--- src/rtl/demux_1xn_deser.sv ---
// Time-division 1-to-N demultiplexer/deserializer: scatters a framed serial
// stream LSB-first into an N = 2**power_n bit registered parallel word.
module demux_1xn_deser #(
    parameter int power_n = 3
) (
    input  logic                  clk,
    input  logic                  rst,
    input  logic                  d,
    input  logic                  d_valid,
    input  logic                  sof,
    output logic [2**power_n-1:0] y,
    output logic                  y_valid,
    output logic                  busy,
    output logic [power_n-1:0]    sel,
    output logic                  resync_err
);

    localparam int N = 2**power_n;
    localparam logic [power_n-1:0] LAST_LANE = {power_n{1'b1}};
    localparam logic [power_n-1:0] LANE_ONE  = power_n'(1);

    typedef enum logic {
        IDLE,
        COLLECT
    } state_t;

    state_t             state, state_nxt;
    logic [N-1:0]       stage_buf, stage_buf_nxt;
    logic [power_n-1:0] sel_nxt;
    logic [N-1:0]       y_nxt;
    logic               y_valid_nxt;
    logic               resync_err_nxt;

    always_ff @(posedge clk) begin
        if (rst) begin
            state      <= IDLE;
            stage_buf  <= '0;
            sel        <= '0;
            y          <= '0;
            y_valid    <= 1'b0;
            resync_err <= 1'b0;
        end else begin
            state      <= state_nxt;
            stage_buf  <= stage_buf_nxt;
            sel        <= sel_nxt;
            y          <= y_nxt;
            y_valid    <= y_valid_nxt;
            resync_err <= resync_err_nxt;
        end
    end

    // The completing beat is merged straight into y so the word lands on the
    // same edge that samples lane N-1; every lane is rewritten per frame, so
    // stale bits from an aborted frame can never leak into y.
    always_comb begin
        state_nxt      = state;
        stage_buf_nxt  = stage_buf;
        sel_nxt        = sel;
        y_nxt          = y;
        y_valid_nxt    = 1'b0;
        resync_err_nxt = 1'b0;

        case (state)
            IDLE: begin
                if (d_valid && sof) begin
                    stage_buf_nxt[0] = d;
                    sel_nxt          = LANE_ONE;
                    state_nxt        = COLLECT;
                end
            end
            COLLECT: begin
                if (d_valid) begin
                    if (sof) begin
                        resync_err_nxt   = 1'b1;
                        stage_buf_nxt[0] = d;
                        sel_nxt          = LANE_ONE;
                    end else begin
                        stage_buf_nxt[sel] = d;
                        if (sel == LAST_LANE) begin
                            y_nxt       = {d, stage_buf[N-2:0]};
                            y_valid_nxt = 1'b1;
                            sel_nxt     = '0;
                            state_nxt   = IDLE;
                        end else begin
                            sel_nxt = sel + LANE_ONE;
                        end
                    end
                end
            end
            default: state_nxt = IDLE;
        endcase
    end

    assign busy = (state == COLLECT);

endmodule

--- config.mk ---
export PLATFORM = ihp-sg13g2
export DESIGN_NAME = demux_1xn_deser
export DESIGN_NICKNAME = d
export VERILOG_FILES = /design/src/rtl/demux_1xn_deser.sv
export SDC_FILE = /design/constraint.sdc
export NUM_CORES = 1
export LEC_CHECK = 0
export CELL_PAD_IN_SITES_DETAIL_PLACEMENT = 1
export CELL_PAD_IN_SITES_GLOBAL_PLACEMENT = 2
export CORE_UTILIZATION = 44
export DETAILED_ROUTE_END_ITERATION = 6
export DONT_BUFFER_PORTS = 1
export GPL_TIMING_DRIVEN = 1
export HOLD_SLACK_MARGIN = 0.1
export PLACE_DENSITY = 0.9
export SLEW_MARGIN = 20
export SYNTH_ARGS = -nofsm -noshare
export SYNTH_HDL_FRONTEND = slang
export SYNTH_SLANG_ARGS = --single-unit
--- constraint.sdc ---
create_clock -name clk -period 2.55 [get_ports clk]
set_clock_uncertainty 0.1 [all_clocks]
set_input_delay 0 -clock clk [delete_from_list [all_inputs] [get_ports clk]]
set_output_delay 0 -clock clk [all_outputs]
set_load 0.01 [all_outputs]
-- Yosys cells after proc, flatten, opt, wreduce, memory -nomap -nowiden
Index checks and enable logic that the tools add are counted.
- bits of input ports: 5
- output and inout bits: 14
- logic and storage cells: 42
- register bits after elaboration: 22
- equality and inequality tests: 3
- $lt $le $gt $ge: 2
- bitwise logic cells: 3
- reductions and logical operators: 7
- multiplexer cells: 19
- add/sub/neg operators: 1
- operator list (operator ; count):
    3-bit 2-to-1 mux ; 4
    1-bit 2-to-1 mux ; 10
    8-bit bitwise mux ; 1
    3-bit case mux with 2 select lines ; 1
    3-bit by 4-bit less-than comparator with 1-bit output (second input constant) ; 1
    2-bit != test (second input constant) ; 2
    1-bit case mux with 2 select lines ; 2
    4-bit AND reduction ; 1
    4-bit OR reduction ; 1
    3-bit by 1-bit adder with 3-bit output (second input constant) ; 1
    1-bit demux with 3-bit select ; 1
    3-bit equality test (second input constant) ; 1
    3-bit by 1-bit >= comparator with 1-bit output (second input constant) ; 1
    1-bit inverter ; 3
    3-bit AND reduction ; 1
    3-bit OR reduction ; 1
    1-bit logical AND ; 2
    2-bit AND reduction ; 1

-- Logic depth before layout (Yosys ltp)
Gate-level depths: netlist of the first run.
- word-level depth: 8
- mapped depth: 5
- mapped depth without buffers: 4

-- Worst setup path before layout of the first run
OpenSTA, ideal clock, no wires.
- path type: register -> register
- start: register state, in the netlist busy
- end: register y[0]
- required time: 2.323 ns
- stages on the path, launching flop included: 6
- setup slack: 1.468 ns
- arrival: 0.855 ns
- cells stage by stage: dfrbpq_1 nand3b_1 nor3_2 buf_8 nand2_2 a21oi_2
- word-level cells in the longest chain between the ends: 1
- RTL lines (element ; RTL line ; source):
    start: declaration ; 27 ; state_t state, state_nxt;
    start signal: assignment ; 43 ; state <= state_nxt;
    4-bit AND reduction (no source line) ; - ;
    end signal: assignment ; 46 ; y <= y_nxt;
    end: declaration ; 11 ; output logic [2**power_n-1:0] y,
No other way between the ends.
A chain may end at the register's enable or synchronous reset.

-- Worst setup path in the final report of the first run
- start: register sel[0]
- end: register sel[1]
- word-level cells in the longest chain between the ends: 5
- elaborated cells between the ends (all ways): 6
- RTL lines (element ; RTL line ; source):
    start: declaration ; 14 ; output logic [power_n-1:0] sel,
    start signal: assignment ; 45 ; sel <= sel_nxt;
    3-bit by 1-bit adder with 3-bit output / 3-bit equality test (equally long branches) ; 85, 79 ;
    3-bit 2-to-1 mux * ; 79 ; if (sel == LAST_LANE) begin
    3-bit 2-to-1 mux * ; 73 ; if (sof) begin
    3-bit 2-to-1 mux * ; 72 ; if (d_valid) begin
    3-bit case mux with 2 select lines * ; 63 ; case (state)
Mark *: on every way between the ends. The rest lies on a longest branch, timed or not. The select of a mux whose other input is x is not followed.

==> out/metrics.cfg, run 1 <==
[status]
outcome = complete, no violations

[worst_setup_path]
crit_path_max_incr_delay_ns = 0.42
cp-start-kind = flop
critical_path.most_common_cell = dlygate4sd3_1
slowest_stage = dlygate4sd3_1
cp.required_ns = 2.53
worst_setup_path_end_kind = flop
arrival_ns = 1.73
critical_path_class = reg -> reg
path_max_fanout = 8
crit_path_cell_trace = inv_1 -> nor4_1 -> dlygate4sd3_1 -> nand2_1 -> a21oi_1 -> dlygate4sd3_1
reg2reg_from = sel[0]
startpoint = sel[0]

[power_and_ir_drop]
power_frac_seq = 0.761
ir_worst_vdd_mv = 1.971
power_density_nw_per_um2 = 270.3
p_sw_frac = 0.1584
power_switching_w = 0.00009361
p_leak_nw = 102.3
pwr-share-clk = 0.197
power_frac_comb = 0.042
intPower_w = 0.0004972
power_w = 0.0005909

[global_route]
grt_pass1_wl_um = 4867
grt_pass1_vias = 739
antenna_found_initial = 0
metal4_usage = 0
use_metal2 = 0.1274
busiest_layer = Metal2
grt_max_degree = 23
grt_remaining_overflow = 0
grt_use_total = 0.04759
grt_use_metal3 = 0.07002

[clock_network]
cts_inserted_buffers = 5
cts.reportedPaths.clkPinSlew_ns = 0.07
root_buffer = buf_2
cts_tree = built
worstSkewPairLatency_ns = 0.20
htreeDepth = 2
cts.sinks = 21
postCtsSetupBuffers = 0
clockBufferDepth = 2
cts_resized = 0
hold_buffers = 7

[synthesis]
ys_seq_area_frac = 0.5532
yosys_register_bits = 21
synth_top_area_cell = dfrbpq_1
synth_cells = 100
ys_warn_count = 1
synth_cell_types = 22
netlist_area_sq_um = 1860
syn_avg_cell_area_sq_um = 18.60
ys_top_cells_by_area = dfrbpq_1 55%, a21oi_2 6.2%, mux2_1 5.9%
yosysTopAreaCellShare = 0.5532

[detailed_routing]
dr.pass1.iters = 4
via_count = 737
metal4_wirelength_um = 57
vias_per_cell = 5.341
wl_per_cell_um = 23.51
drtIter0Drc = 62
wl_um = 3244
drc = 0
wl_metal2_um = 1907
wl_metal3_um = 1279
postRouteAntennaNets = 0

[min_path]
worstHoldStart = stage_buf[1]
hold_class = reg -> reg

[sta]
fin_setup_tns_ns = 0
drv_fanout = 0
finalCriticalPeriod_ns = 1.744
tightest_slew_ns = 0.2314
setup_viol = 0
final_hold_viol_count = 0
rsz0062_at_grt = no
fin_crit_sh = 0.6841
setup_ws_ns = 0.8056
max_freq_ghz = 0.5733
relSlewSlack = 0.9077
drv_slew = 0
fin_hold_ws_ns = 0.2041

[final_layout]
fillers = 255
n_antenna_cell = 0
nNetsFinal = 142
drive_gt1_frac = 0.1667
utilization = 0.5620
areaGrowthSynthToFinish_pct = 17.56

[floorplan]
core_area_sq_um = 3890
nWellTaps = 0
die_h_um = 100.0
die_w_um = 100.0
dieArea_sq_um = 10000
initial_utilization = 0.4781
fp-row-count = 16
pin_count = 19

[placed_design]
port_buffers = 0
place_hpwl_um = 2298
gp_congestion = 0.4784
dpl_worst_slack_ns = 1.033

[job]
cap_violations = 0

==> logic make-up after synthesis <==
logic type | count (synthesis) | share of synthesized area
DFF | 21 | 0.5532
muxes | 6 | 0.05854
other | 1 | 0.003902
buffers and inverters | 8 | 0.03512
and+or+nand+nor | 47 | 0.2429
AOI/OAI and AO/OA | 17 | 0.1063
==> final cells by class <==
| type | instances | area, sq um | area share |
|---|---|---|---|
| Multi-Input combinational cell | 70 | 758.4 | 0.3469 |
| Sequential cell | 21 | 1029 | 0.4705 |
| Clock inverter | 3 | 16.33 | 0.007469 |
| Inverter | 5 | 27.22 | 0.01245 |
| Timing Repair Buffer | 13 | 157.9 | 0.07220 |
| Clock buffer | 5 | 45.36 | 0.02075 |
| Tie cell | 21 | 152.4 | 0.06971 |
==> per-stage QoR <==
stage | area, sq um | std cells
floorplan | 2005 | 120
global placement | 1981 | 119
detailed placement | 1981 | 119
CTS | 2157 | 134
global route | 2186 | 138
finish | 2186 | 138
==> cells in the mapped netlist (all sizes together) <==
cell type	n
buf	3
a21oi	14
mux2	6
nor2b	10
tiehi	1
nor4	1
or2	1
nand2	11
and2	1
nand3	3
nand2b	9
inv	5
nor2	2
nand3b	2
nor3	6
dfrbpq	21
nand4	1
o21ai	3
==> sequential cells by signal, indices dropped and copies added (netlist names) <==
name        flops
y_valid         1
stage_buf       7
y               8
busy            1
sel             3
resync_err      1
==> power groups by stage <==
stage	sequential (W)	clock [W]	combinational, W
2_1_floorplan	0.000457	0	0.0000140
3_3_place_gp	0.000458	0	0.0000130
3_5_place_dp	0.000458	0	0.0000131
4_1_cts	0.000449	0.000118	0.0000224
5_1_grt	0.000448	0.000135	0.0000280
6_report	0.000450	0.000116	0.0000249
==> per-layer routing <==
layer   part of all wire  up-vias
Metal5                 0        -
Metal4             0.018        0
Metal3              0.39       12
Metal2              0.59      320
Metal1                 -      405
==> critical path: cells and delay by family (launching register included) <==
kind / cells / cell delay [ns]
AO/OA/AOI/OAI: 1 / 0.08
buffers and inverters: 3 / 0.92
flip-flops: 1 / 0.31
AND/OR/NAND/NOR: 2 / 0.21
==> worst paths after layout <==
| path | to | slack [ns] | cells after the start |
|---|---|---|---|
| worst max-delay path | sel[1] | 0.81 | 6 |
| worst min-delay path | y[1] | 0.20 | 2 |
| worst max register to register | sel[1] | 0.81 | 6 |
| worst min register to register | y[1] | 0.20 | 2 |
==> cell usage in the layout (no fill, tap or decap), drive strengths merged <==
cell	synthesis	layout
mux2	6	6
nand4	1	1
nor2	2	2
dfrbpq	21	21
tiehi	1	21
nor2b	10	10
nand3	3	3
dlygate4sd3	0	7
buf	3	11
and2	1	1
nand2	11	11
inv	5	8
nand2b	9	9
a21oi	14	14
or2	1	1
nand3b	2	2
nor3	6	6
nor4	1	1
o21ai	3	3
Note: power is estimated with default switching activity, not from simulation.
==> inputs of run 2 (changes only) <==
Settings changed: CORE_UTILIZATION 44 to 41, PLACE_DENSITY 0.9 to 0.85.
Clock period 2.55 ns to 1.7 ns, I/O delays scaled along.
==> out/metrics.cfg, run 2 (synthesis gave the netlist of run 1 again) <==
[sta]
fin_crit_sh = 0.8923
relSlewSlack = 0.9094
finalCriticalPeriod_ns = 1.517
tightest_slew_ns = 0.2272
fin_hold_ws_ns = 0.1959
fin_setup_tns_ns = 0
drv_fanout = 0
drv_slew = 0
final_hold_viol_count = 0
max_freq_ghz = 0.6592
setup_ws_ns = 0.1831
setup_viol = 0
rsz0062_at_grt = no

[worst_setup_path]
cp_top_family = buffers and inverters
path_max_fanout = 8
crit_path_cell_trace = nand3b_1 -> dlygate4sd3_1 -> nor3_2 -> buf_2 -> nand2b_1 -> a21oi_2
cp-start-kind = flop
arrival_ns = 1.49
cp.required_ns = 1.68
crit_path_max_incr_delay_ns = 0.43
cp.buffers_inverters = 2
slowest_stage = dlygate4sd3_1
critical_path_class = reg -> reg
worst_setup_path_end_kind = flop

[final_layout]
areaGrowthSynthToFinish_pct = 16.10
top_regs = y: 8 flops, stage_buf: 7 flops, sel: 3 flops
drive_gt1_frac = 0.1912
multiInputGateArea_sq_um = 758.4
fillers = 290
largest_reg_flops = 8
final_common_cell = tiehi
final_cell_mix = 21 x tiehi, 20 x dfrbpq_1, 10 x nor2b_1
utilization = 0.5036
nNetsFinal = 140
n_antenna_cell = 0
largest-register = y
seqCellArea_sq_um = 1031

[global_route]
grt_use_total = 0.04424
grt_pass1_vias = 758
antenna_found_initial = 0
grt_max_degree = 23
grt_pass1_wl_um = 4932
grt_remaining_overflow = 0

[detailed_routing]
wl_um = 3075
wl_per_cell_um = 22.61
drtIter0Drc = 20
dr.pass1.iters = 3
drc = 0
postRouteAntennaNets = 0
via_count = 727
vias_per_cell = 5.346

[floorplan]
nWellTaps = 0
pin_count = 19
fp-row-count = 17
core_area_sq_um = 4287
die_h_um = 102.4
dieArea_sq_um = 10480
initial_utilization = 0.4338
die_w_um = 102.4

[placed_design]
gp_congestion = 0.4769
place_hpwl_um = 2259
port_buffers = 0
dpl_worst_slack_ns = 0.3936

[clock_network]
cts.sinks = 21
htreeDepth = 2
cts_tree = built
cts_inserted_buffers = 5
postCtsSetupBuffers = 0
worstSkewPairLatency_ns = 0.20
root_buffer = buf_2
cts.reportedPaths.clkPinSlew_ns = 0.06
clockBufferDepth = 2

[min_path]
hold_class = reg -> reg

[power_and_ir_drop]
p_leak_nw = 129.4
ir_worst_vdd_mv = 1.446
power_w = 0.0008817
power_density_nw_per_um2 = 408.4

[job]
cap_violations = 0

[status]
outcome = complete, no violations

[run 2: changes by cell type in the layout (fill, tap and decap cells not counted), sizes merged]
cell and change:
dlygate4sd3 -2
[run 2: power by group]
| part | switching [W] | internal [W] |
|---|---|---|
| Clock | 0.000105 | 0.0000640 |
| Combinational | 0.0000229 | 0.0000138 |
| Sequential | 0.00000616 | 0.000669 |
| Total | 0.000134 | 0.000747 |
[run 2: worst register-to-register path: cells and delay by family (launching register included)]
| family | cells | stage delay (ns) |
|---|---|---|
| buffers and inverters | 2 | 0.62 |
| and+or+nand+nor | 3 | 0.38 |
| AOI/OAI and AO/OA | 1 | 0.06 |
| DFF | 1 | 0.25 |
[run 2: area by class of cell]
class,count,share of cell area
Sequential cell,21,0.4773
Multi-Input combinational cell,70,0.3513
Tie cell,21,0.07059
Timing Repair Buffer,11,0.05966
Clock buffer,5,0.02101
Inverter,5,0.01261
Clock inverter,3,0.007563
[run 2: routing by layer]
metal,wire [um],GRT usage,share of wire,vias up
Metal4,17,0,0.0055,0
Metal1,-,-,-,404
Metal2,1710,0.1156,0.56,321
Metal3,1347,0.06783,0.44,2
Metal5,0,0,0,-
[run 2: path summary, 6_finish.rpt]
kind / startpoint / end / slack (ns) / cells after the start
setup / recovery: busy / y[5] / 0.18 / 6
hold / removal: stage_buf[4] / y[4] / 0.20 / 2
setup reg to reg: busy / y[5] / 0.18 / 6
hold reg to reg: stage_buf[4] / y[4] / 0.20 / 2
[run 2: timing repair]
item / 4_1_cts / 5_1_grt
hold buffers: 5 / 0
gates resized for setup: 0 / 3
hold endpoints to repair: 21 / 0
setup endpoints to repair: 0 / 7
[run 2: metrics by stage]
stage	std cells	instance area, sq um
3_3_place_gp	119	1981
4_1_cts	132	2125
5_1_grt	136	2159
6_report	136	2159
3_5_place_dp	119	1981
2_1_floorplan	120	2005
